<file path="config.mk">
export PLATFORM = asap7
export DESIGN_NAME = keypad_hex16
export DESIGN_NICKNAME = d
export VERILOG_FILES = /design/src/rtl/keypad_hex16.sv
export SDC_FILE = /design/constraint.sdc
export NUM_CORES = 1
export LEC_CHECK = 0
export ABC_AREA = 1
export BUFFER_PORTS_ARGS = -buffer_cell BUFx2_ASAP7_75t_R
export CORE_ASPECT_RATIO = 0.8
export CORE_MARGIN = 1
export CORE_UTILIZATION = 30
export CORNER = TC
export DETAILED_ROUTE_END_ITERATION = 8
export HOLD_SLACK_MARGIN = 5.0
export PLACE_DENSITY = 0.58
export SKIP_CTS_REPAIR_TIMING = 1
export SYNTH_ARGS = -nofsm -noshare
export SYNTH_HDL_FRONTEND = slang
export SYNTH_SLANG_ARGS = --single-unit
</file>
<file path="constraint.sdc">
# times in ps, capacitances in fF
create_clock -name clk -period 410 [get_ports clk]
set_input_delay 102.5 -clock clk [delete_from_list [all_inputs] [get_ports clk]]
set_output_delay 102.5 -clock clk [all_outputs]
set_load 1 [all_outputs]
</file>
<file path="src/rtl/keypad_hex16.sv">
// keypad_hex16: scans a 4x4 active-low matrix keypad, debounces presses and releases,
// and shifts each accepted key nibble into a 16-bit entry register from the right.
module keypad_hex16 #(
   parameter int unsigned SCAN_DIV     = 1024,
   parameter int unsigned DEBOUNCE_CNT = 4
) (
   input  logic        clk,
   input  logic        rst_n,
   input  logic [3:0]  row,
   input  logic        clr,
   output logic [3:0]  col,
   output logic [15:0] value,
   output logic [3:0]  key_code,
   output logic        key_valid,
   output logic        pressed
);

   localparam int unsigned SlotW = $clog2(SCAN_DIV);
   localparam int unsigned CntW  = $clog2(DEBOUNCE_CNT + 1);
   localparam logic [SlotW-1:0] SlotLast = SlotW'(SCAN_DIV - 1);
   localparam logic [CntW-1:0]  CntDone  = CntW'(DEBOUNCE_CNT);
   localparam logic [CntW-1:0]  CntOne   = CntW'(1);

   typedef enum logic [1:0] {StScan, StDebounce, StHeld} state_e;

   function automatic logic [3:0] keymap(input logic [1:0] r, input logic [1:0] c);
      logic [3:0] nib;
      unique case ({r, c})
         4'h0: nib = 4'h1;
         4'h1: nib = 4'h2;
         4'h2: nib = 4'h3;
         4'h3: nib = 4'hA;
         4'h4: nib = 4'h4;
         4'h5: nib = 4'h5;
         4'h6: nib = 4'h6;
         4'h7: nib = 4'hB;
         4'h8: nib = 4'h7;
         4'h9: nib = 4'h8;
         4'hA: nib = 4'h9;
         4'hB: nib = 4'hC;
         4'hC: nib = 4'h0;
         4'hD: nib = 4'hF;
         4'hE: nib = 4'hE;
         4'hF: nib = 4'hD;
      endcase
      return nib;
   endfunction

   logic [3:0]       row_meta_q, rs_q;
   logic [SlotW-1:0] slot_q;
   state_e           state_q, state_d;
   logic [1:0]       k_q, k_d;
   logic [1:0]       ridx_q, ridx_d;
   logic [CntW-1:0]  cnt_q, cnt_d;
   logic [CntW-1:0]  cnt_inc;
   logic [3:0]       col_q, col_d;
   logic [15:0]      value_q;
   logic [3:0]       key_code_q;
   logic             key_valid_q;
   logic             sample;
   logic             accept;
   logic             rs_one_low;
   logic [1:0]       rs_idx;
   logic [3:0]       new_code;

   assign sample  = (slot_q == SlotLast);
   assign cnt_inc = cnt_q + CntOne;

   // Exactly one row low identifies a single key; anything else is idle or a ghost.
   always_comb begin
      rs_one_low = 1'b1;
      rs_idx     = 2'd0;
      unique case (rs_q)
         4'b1110: rs_idx = 2'd0;
         4'b1101: rs_idx = 2'd1;
         4'b1011: rs_idx = 2'd2;
         4'b0111: rs_idx = 2'd3;
         default: rs_one_low = 1'b0;
      endcase
   end

   always_comb begin
      state_d = state_q;
      k_d     = k_q;
      ridx_d  = ridx_q;
      cnt_d   = cnt_q;
      accept  = 1'b0;
      if (sample) begin
         unique case (state_q)
            StScan: begin
               if (rs_one_low) begin
                  ridx_d = rs_idx;
                  cnt_d  = CntOne;
                  if (CntOne == CntDone) begin
                     accept  = 1'b1;
                     state_d = StHeld;
                     cnt_d   = '0;
                  end else begin
                     state_d = StDebounce;
                  end
               end else begin
                  k_d = k_q + 2'd1;
               end
            end
            StDebounce: begin
               if (rs_q == ~(4'b0001 << ridx_q)) begin
                  cnt_d = cnt_inc;
                  if (cnt_inc == CntDone) begin
                     accept  = 1'b1;
                     state_d = StHeld;
                     cnt_d   = '0;
                  end
               end else begin
                  state_d = StScan;
                  cnt_d   = '0;
                  k_d     = k_q + 2'd1;
               end
            end
            StHeld: begin
               if (rs_q == 4'b1111) begin
                  cnt_d = cnt_inc;
                  if (cnt_inc == CntDone) begin
                     state_d = StScan;
                     cnt_d   = '0;
                     k_d     = k_q + 2'd1;
                  end
               end else begin
                  cnt_d = '0;
               end
            end
            default: begin
               state_d = StScan;
               cnt_d   = '0;
            end
         endcase
      end
   end

   assign new_code = keymap(ridx_d, k_q);
   assign col_d    = ~(4'b0001 << k_d);

   always_ff @(posedge clk or negedge rst_n) begin
      if (!rst_n) begin
         row_meta_q  <= 4'hF;
         rs_q        <= 4'hF;
         slot_q      <= '0;
         state_q     <= StScan;
         k_q         <= 2'd0;
         ridx_q      <= 2'd0;
         cnt_q       <= '0;
         col_q       <= 4'b1110;
         value_q     <= 16'h0000;
         key_code_q  <= 4'h0;
         key_valid_q <= 1'b0;
      end else begin
         row_meta_q  <= row;
         rs_q        <= row_meta_q;
         slot_q      <= sample ? '0 : slot_q + SlotW'(1);
         state_q     <= state_d;
         k_q         <= k_d;
         ridx_q      <= ridx_d;
         cnt_q       <= cnt_d;
         col_q       <= col_d;
         key_valid_q <= accept;
         if (accept) begin
            key_code_q <= new_code;
         end
         // Clear wins over a same-cycle accept.
         if (clr) begin
            value_q <= 16'h0000;
         end else if (accept) begin
            value_q <= {value_q[11:0], new_code};
         end
      end
   end

   assign col       = col_q;
   assign value     = value_q;
   assign key_code  = key_code_q;
   assign key_valid = key_valid_q;
   assign pressed   = (state_q == StHeld);

endmodule
</file>
Word-level counts from Yosys, hierarchy flattened
Memory sizes are Yosys's and may differ from the RTL's.
Cells that the tools add are included.
Storage, ports and cells
  input bits: 7
  memory bits (writable): 0
  register bits: 52
  memory bits (read-only): 64
  memories: 1
  bits in latches: 0
  logic and storage cells: 67
Memories
  (name not given): depth 16, width 4, read ports 1, clocked after Yosys merged registers in 0, wr ports 0, RTL line 28  | unique case ({r, c})
Cells by class
  shifts and indexed selects: 2
  div/mod/pow operators: 0
  eq/ne operators: 14
  reductions and logical operators: 5
  mux-type cells: 29
  $mul: 0
  magnitude comparators: 0
  add/subtract/negate cells: 3
  bitwise logic cells: 2
Operators by type and width (count)
  16-bit 2-to-1 mux: 2
  2-bit 2-to-1 mux: 13
  2-bit case mux with 3 select lines: 3
  4-bit == test, second input constant: 4
  3-bit 2-to-1 mux: 4
  10-bit by 1-bit adder with 10-bit output, second input constant: 1
  10-bit == test, second input constant: 1
  10-bit 2-to-1 mux: 1
  3-bit case mux with 3 select lines: 1
  4-bit inverter: 2
  1-bit by 2-bit << shifter with 4-bit output, first input constant: 2
  1-bit 2-to-1 mux: 5
  5-bit AND reduction: 1
  4-bit by 3-bit == test with 1-bit output, second input constant: 1
  4-bit == test: 1
  2-bit by 1-bit inequality test with 1-bit output, second input constant: 2
  4-bit OR reduction: 1
  3-bit by 1-bit adder with 3-bit output, second input constant: 1
  3-bit == test, second input constant: 1
  3-bit inequality test, second input constant: 1
  2-bit by 1-bit adder with 2-bit output, second input constant: 1
  2-bit by 1-bit == test with 1-bit output, second input constant: 1
  2-bit == test, second input constant: 1
  2-bit zero test: 1
  other kinds (3): 3

Logic depth before layout (Yosys ltp)
Gate-level depths: netlist (run 1).
An unclocked memory read counts as a cell.
  depth after elaboration: 9
  mapped depth: 11
  depth with buffers taken out: 11

Worst setup path after synthesis (run 1)
OpenSTA, ideal clock, no wires.
  kind: reg2reg
  start: register slot_q[0]
  end: register value_q[12] (netlist: value[12])
  library setup time: 18.9 ps
  data arrival time: 292.5 ps
  setup slack: 98.6 ps
  stages on the path, launching flop included: 10
  cells stage by stage: DFFASRHQNx1 NOR2x2 NAND3x2 NOR3x2 AND2x2 NAND2x2 NAND2x1 INVx2 BUFx3 AO22x2
On the way
  word-level cells in the longest chain between the ends: 3
RTL lines
  from (decl): RTL line 50  | logic [SlotW-1:0] slot_q;
  from (signal assigned): RTL line 158  | slot_q <= sample ? '0 : slot_q + SlotW'(1);
  10-bit == test: RTL line 66  | assign sample = (slot_q == SlotLast);
  1-bit 2-to-1 mux: RTL line 88  | if (sample) begin
  2-bit nonzero test (no line)
  to (signal assigned): RTL line 172  | value_q <= {value_q[11:0], new_code};
  to (decl): RTL line 57  | logic [15:0] value_q;
Every way passes these cells.
A chain may end at the register's enable or synchronous reset.

Final worst setup path (run 1)
  start: register rs_q[1]
  end: register value_q[3] (netlist: value[3])
On the way
  word-level cells in the longest chain between the ends: 9
  elaborated cells between the ends (all ways): 18
  classes of those cells: 5 x eq/ne; 10 x mux; 2 x reduce/logical; 1 x memory
RTL lines
  from (decl): RTL line 49  | logic [3:0] row_meta_q, rs_q;
  from (signal assigned): RTL line 157  | rs_q <= row_meta_q;
  4-bit by 3-bit == test with 1-bit output / 4-bit == test (equally long branches): RTL line 73  | unique case (rs_q)
  4-bit OR reduction (no line)
  1-bit 2-to-1 mux: RTL line 73
  2-bit 2-to-1 mux (*): RTL line 91  | if (rs_one_low) begin
  2-bit 2-to-1 mux (*): RTL line 89  | unique case (state_q)
  2-bit 2-to-1 mux (*): RTL line 88
  named net ridx_d[1]: RTL line 53  | logic [1:0] ridx_q, ridx_d;
  memory 16 x 4 bit (*)
  16-bit 2-to-1 mux (*): RTL line 171  | end else if (accept) begin
  16-bit 2-to-1 mux (*): RTL line 169  | if (clr) begin
The timed path passes the listed nets; every way through them passes the cells marked *. The select of a mux whose other input is x is not followed.

==> results.md, run 1 <==
- GRT Total Usage: 4.30%
- Die Ht: 12.1 um
- Core area: 126 um2
- DRT M2 WL: 270 um
- Setup TNS: 0 ps
- HP Class: in -> reg
- WL final: 575 um
- Routability cong.: 0.531
- Fraction of final layout cells with drive strength greater than 1: 28.4%
- Largest net degree at the start of global routing: 39
- Effective utilization at floorplan: 30.6%
- Worst path required time: 452 ps
- Power, Total: 0.191 mW
- Tcrit/Tclk final: 81.5%
- Fillers: 601
- Sw frac: 31.3%
- Post-Route Skew: 4.88 ps
- Placed Area: 45.1 um2
- Synthesized cell area: 38.4 um2
- Vias: 2206
- Fin. max-slew vios: 0
- Worst-Skew Late Latency: 60 ps
- CP top delay family: simple AND/OR/NAND/NOR gates
- Part of the power in registers: 49.7%
- Global-route wire length before repair: 998 um
- Number of buffers created by CTS: 5
- Synth top area share: 51.3%
- Register area: 19.7 um2
- Slew @ Worst Pin: 198 ps
- Clock share of power: 42.0%
- DRT antenna net count: 0
- Row Count: 37
- CP most frequent cell: NAND2x2
- Root buf cell: BUFx4
- # setup viols final: 0
- M4 Wirelength: 33 um
- CTS tree: built
- Top_reg_cell synth: DFFASRHQNx1
- Final instance area: 45.9 um2
- Worst Hold Slack: 38.9 ps
- N_diodes: 0
- CP Max Fanout: 5
- Post-Syn Instances: 252
- CP Buf/Inv Count: 1
- Die area: 178 um2
- Via density: 5.30
- Commonest cells in the netlist: 52 x DFFASRHQNx1, 49 x INVx1, 24 x NOR2x1
- Cell internal pwr: 0.131 mW
- Post-synth ARST share: 100%
- Most common cell in the netlist: DFFASRHQNx1
- Crit. End Element: flip-flop
- Final hold vios: 0
- Crit-path cells: NOR2x2 > INVx2 > NAND3x1 > AOI21x1 > NAND2x2 > NAND2x2 > NAND2x2 > NOR2x1 > OR3x1 > OAI21x1
- Area Overhead vs Synth: 19.5%
- Max-slew headroom: 38.2%
- Dpl cells: 408
- Status: completed
- Syn. warnings: 1
- Post-route DRC: 0
- Worst endpoint data arrival time: 376 ps
- Vias in the first global route: 2141
- PD cells: 4150 mW/mm2
- Avg WL per Cell: 1.38 um
- # IOs: 33
- Clock Path Buffers: 2
- Port bufs: 32
- Maximum VDD drop: 1350 uV
- Sw power: 0.0597 mW
- Clock Sinks: 52
- Top post-synthesis cells by area: DFFASRHQNx1 51%, INVx1 5.6%, NOR2x1 5.5%
- Reg clk slew, reported paths: 29 ps
- Final nets: 348
- Combinational power share: 8.3%
- Critical path startpoint category: flip-flop
- Avg Cell Area, Syn: 0.153 um2
- Fmax: 2.99 GHz
- Critical-path top delay cell: DFFASRHQNx1
- CP peak stage delay: 87 ps
- RSZ-0062 raised after global routing: no
- Final min period: 334 ps
- Seq/Total Area, Yosys: 51.3%
- Grt ovf: 0
- Iteration-0 DRC Markers: 51
- H-tree Lvls: 2
- Fin cells: 416
- Leak: 32.9 nW
- Final HPWL DP: 453 um
- Die W: 14.7 um
- M3 WL post-DR: 259 um
- Multi-input logic area: 16.0 um2
- WS Path Type: reg -> reg
- Netlist cell types: 28
- Synth area leader: DFFASRHQNx1
- Seq cells post-synth: 52
- Max-cap check violation count: 0
- 1st-pass router iterations: 2
==> state kept, by name, indices dropped and copies added (netlist names) <==
signal and flops:
row_meta_q 4, value 16, key_code 4, col 4, rs_q 4, state_q 2
slot_q 10, k_q 2, key_valid 1, cnt_q 3, ridx_q 2
==> cell usage in the layout (no fill, tap or decap), types with 3 or more instances in the layout <==
master       instances
OAI21x1             16
BUFx4                5
NAND2x1             20
OA21x2               3
INVx2                6
AO22x1               4
AOI21x1             12
DFFASRHQNx1         52
AND2x2              11
NOR2x1              24
AO21x1               8
INVx1               49
AO22x2               8
NOR2x2               7
XOR2x2               8
AND3x1               4
NAND2x2              5
TIEHIx1             52
BUFx2               33
==> metrics by stage <==
| stage | setup slack, ps | utilization (%) |
|---|---|---|
| 2_1_floorplan | 98.6 | - |
| 3_3_place_gp | 79.2 | 35.9 |
| 3_5_place_dp | 77.3 | 35.9 |
| 4_1_cts | 76.1 | 36.6 |
| 5_1_grt | 60.7 | 36.6 |
| 6_report | 75.9 | 36.6 |
==> worst register-to-register path, delay by kind of cell, from the launching register on <==
family	cells	stage delay (ps)
AO/OA/AOI/OAI	2	44
flip-flops	1	87
buffers and inverters	1	14
AND/OR/NAND/NOR	7	172
==> layout make-up <==
class                   count  area share, %
flip-flops and latches     52           42.9
multi-input cells         141           34.8
clock inverters             1          0.190
clock buffers               7           1.65
tie cells                  52           4.95
well taps                  74           4.70
inverters                  56           5.59
repair buffers             33           5.27
==> cell families (layout without fill, tap and decap cells) <==
| group | count (synthesis) | count (layout) | share of synthesized area, % |
|---|---|---|---|
| AOI/OAI and AO/OA | 53 | 53 | 16.2 |
| xor gates and xnor gates | 9 | 9 | 3.75 |
| buffers and inverters | 58 | 97 | 7.09 |
| DFF | 52 | 52 | 51.3 |
| other | 1 | 52 | 0.114 |
| and+or+nand+nor | 79 | 79 | 21.6 |
==> routing by layer <==
metal  part of all wire (%)  track usage (%)
M3                       45             7.74
M5                      2.1            0.999
M6                        0                0
M2                       47             10.8
M7                        0                0
M4                      5.7             1.71
==> final timing paths <==
path	startpoint	to	slack (ps)	cells after the start
hold reg to reg	row_meta_q[3]	rs_q[3]	45	1
min in group asynchronous	rst_n	col[0]	68	1
setup reg to reg	rs_q[1]	value[3]	76	10
hold / removal	row[0]	row_meta_q[0]	39	1
max in group asynchronous	rst_n	k_q[1]	226	2
setup / recovery	rs_q[1]	value[3]	76	10
==> power groups by stage <==
| stage | clock network (mW) | registers (mW) | logic (mW) |
|---|---|---|---|
| after CTS | 0.0826 | 0.0949 | 0.0158 |
| after global routing | 0.0865 | 0.0949 | 0.0171 |
| after floorplan | 0 | 0.0979 | 0.0106 |
| after detailed placement | 0 | 0.0980 | 0.0158 |
| final | 0.0801 | 0.0949 | 0.0158 |
| after global placement | 0 | 0.0980 | 0.0157 |
(Power assumes the default switching activity.)
==> inputs of run 2 (changes only) <==
Settings changed: PLACE_DENSITY 0.58 to 0.6.
Clock period 410 ps to 300 ps, I/O delays scaled along.
==> results.md, run 2 (synthesized netlist as in run 1, its figures left out) <==
- Routability cong.: 0.546 (was 0.531)
- Cell internal pwr: 0.206 mW (was 0.131 mW)
- Fmax: 3.29 GHz (was 2.99 GHz)
- Row Count: 37 (unchanged)
- Slew @ Worst Pin: 110 ps (was 198 ps)
- RR Startpoint: rs_q[0] (was rs_q[1])
- Clock Sinks: 52 (unchanged)
- Combinational power share: 9.9% (was 8.3%)
- Global-route wire length before repair: 1070 um (was 998 um)
- Reg2reg end: value[3] (unchanged)
- Worst endpoint data arrival time: 344 ps (was 376 ps)
- Post-route DRC: 0 (unchanged)
- Max-cap check violation count: 0 (unchanged)
- Final hold vios: 0 (unchanged)
- Max-slew headroom: 65.7% (was 38.2%)
- Status: finished with violations (was completed)
- Hold path depth: 1 (unchanged)
- Setup TNS: -16.2 ps (was 0 ps)
- Tcrit/Tclk final: 101% (was 81.5%)
- HP Class: in -> reg (unchanged)
- Final nets: 396 (was 348)
- Worst reg-to-reg path cell count: 10 (unchanged)
- Leak: 43.7 nW (was 32.9 nW)
- N_diodes: 0 (unchanged)
- Die area: 178 um2 (unchanged)
- Grt ovf: 0 (unchanged)
- Hold Path End: row_meta_q[2] (was row_meta_q[0])
- RSZ-0062 raised after global routing: yes (was no)
- Reg clk slew, reported paths: 26 ps (was 29 ps)
- Number of buffers created by CTS: 5 (unchanged)
- Most frequent cells in the layout: 52 x DFFASRHQNx1, 52 x TIEHIx1, 48 x INVx1 (was 52 x DFFASRHQNx1, 52 x TIEHIx1, 49 x INVx1)
- Largest net degree at the start of global routing: 20 (was 39)
- Worst hold start: row[2] (was row[0])
- Crit. End Element: flip-flop (unchanged)
- Die Ht: 12.1 um (unchanged)
- Setup slack, reg-to-reg: -4 ps (was 76 ps)
- H-tree Lvls: 2 (unchanged)
- Sw power: 0.0819 mW (was 0.0597 mW)
- Final min period: 304 ps (was 334 ps)
- Post-Route Skew: 3.49 ps (was 4.88 ps)
- Root buf cell: BUFx4 (unchanged)
- Critical path startpoint category: flip-flop (unchanged)
- Via density: 5.42 (was 5.30)
- Worst-Skew Late Latency: 58 ps (was 60 ps)
- PD cells: 5620 mW/mm2 (was 4150 mW/mm2)
- Sw frac: 28.4% (was 31.3%)
- DRT antenna net count: 0 (unchanged)
- GRT Total Usage: 4.54% (was 4.30%)
- Clock Path Buffers: 2 (unchanged)
- 1st-pass router iterations: 2 (unchanged)
- Maximum VDD drop: 1860 uV (was 1350 uV)
- Area Overhead vs Synth: 33.6% (was 19.5%)
- Effective utilization at floorplan: 30.6% (unchanged)
- Clock share of power: 45.3% (was 42.0%)
- Fin. max-slew vios: 0 (unchanged)
- Core area: 126 um2 (unchanged)
- Post-route setup slack: -4.30 ps (was 75.9 ps)
- Worst path required time: 340 ps (was 452 ps)
- Iteration-0 DRC Markers: 15 (was 51)
- Final instance area: 51.4 um2 (was 45.9 um2)
- Max reg flops: 16 (unchanged)
- Part of the power in registers: 44.8% (was 49.7%)
- # IOs: 33 (unchanged)
- Port bufs: 32 (unchanged)
- WS Path Type: reg -> reg (unchanged)
- Vias in the first global route: 2338 (was 2141)
- Avg WL per Cell: 1.38 um (about the same)
- # setup viols final: 7 (was 0)
- WL final: 642 um (was 575 um)
- Final HPWL DP: 496 um (was 453 um)
- CP Max Fanout: 4 (was 5)
- Vias: 2515 (was 2206)
- CTS tree: built (unchanged)
- Die W: 14.7 um (unchanged)
- Placed Area: 48.1 um2 (was 45.1 um2)
- Fraction of final layout cells with drive strength greater than 1: 39.0% (was 28.4%)
- Failing checks: negative setup slack
[run 2: cell count changes in the layout (fill, tap and decap cells not counted), sizes merged]
| cell | before | now |
|---|---|---|
| INV | 57 | 56 |
| NOR2 | 31 | 32 |
| BUF | 40 | 88 |
[run 2: power by group through the flow]
| stage | Clock [mW] | Combinational (mW) | Sequential (mW) |
|---|---|---|---|
| after detailed placement | 0 | 0.0255 | 0.134 |
| after CTS | 0.134 | 0.0255 | 0.129 |
| final | 0.131 | 0.0286 | 0.129 |
| after global placement | 0 | 0.0253 | 0.134 |
| after global routing | 0.138 | 0.0307 | 0.129 |
| after floorplan | 0 | 0.0146 | 0.134 |
[run 2: worst max-delay path by stage]
stage | startpoint | endpoint | slack, ps | cells past startpoint
6_report | rs_q[0] | value[3] | -4 | 10
5_1_grt | rs_q[0] | value[3] | -20 | 10
4_1_cts | rs_q[3] | value[15] | -20 | 9
3_5_place_dp | rs_q[3] | value[15] | -20 | 9
3_3_place_gp | rs_q[3] | value[15] | -16 | 9
2_1_floorplan | rs_q[1] | value[3] | -8 | 10
[run 2: stage by stage]
step / worst slack [ps] / cells / total power [mW] / util, % / hold WS (ps)
after detailed placement: -19.6 / 440 / 0.159 / 38.3 / 47.5
after global placement: -15.9 / 440 / 0.159 / 38.3 / 46.9
after floorplan: -8.11 / 303 / 0.148 / - / 46.6
after global routing: -19.5 / 464 / 0.298 / 40.9 / 11.6
after CTS: -20.5 / 448 / 0.288 / 39.2 / 13.4
final: -4.30 / 464 / 0.288 / 40.9 / 14.3
[run 2: cell type report]
type / instances / area [um2]
multi-input combinational: 142 / 16.6
inverter: 56 / 2.61
tie: 52 / 2.27
sequential: 52 / 19.7
fill: 631 / 74.3
clock buffer: 8 / 1.09
timing repair buffer: 80 / 6.94
tap: 74 / 2.16
[run 2: critical path: stages, from the launching register on]
cell         delay [ps]
DFFASRHQNx1          77
NOR2x2               22
INVx2                12
NAND3x1              22
AOI21x1              22
NAND2x2              25
NAND2x2              17
NAND2x2              21
NOR2x1               12
OR3x1                38
OAI21x1              15
[run 2: metal layers]
layer / up-vias / global-route usage [%] / routed length [um]
M7: - / 0 / 0
M4: 23 / 1.84 / 50
M2: 1409 / 11.6 / 278
M5: 0 / 0.766 / 12
M1: 993 / - / -
M3: 90 / 8.21 / 300
M6: 0 / 0 / 0
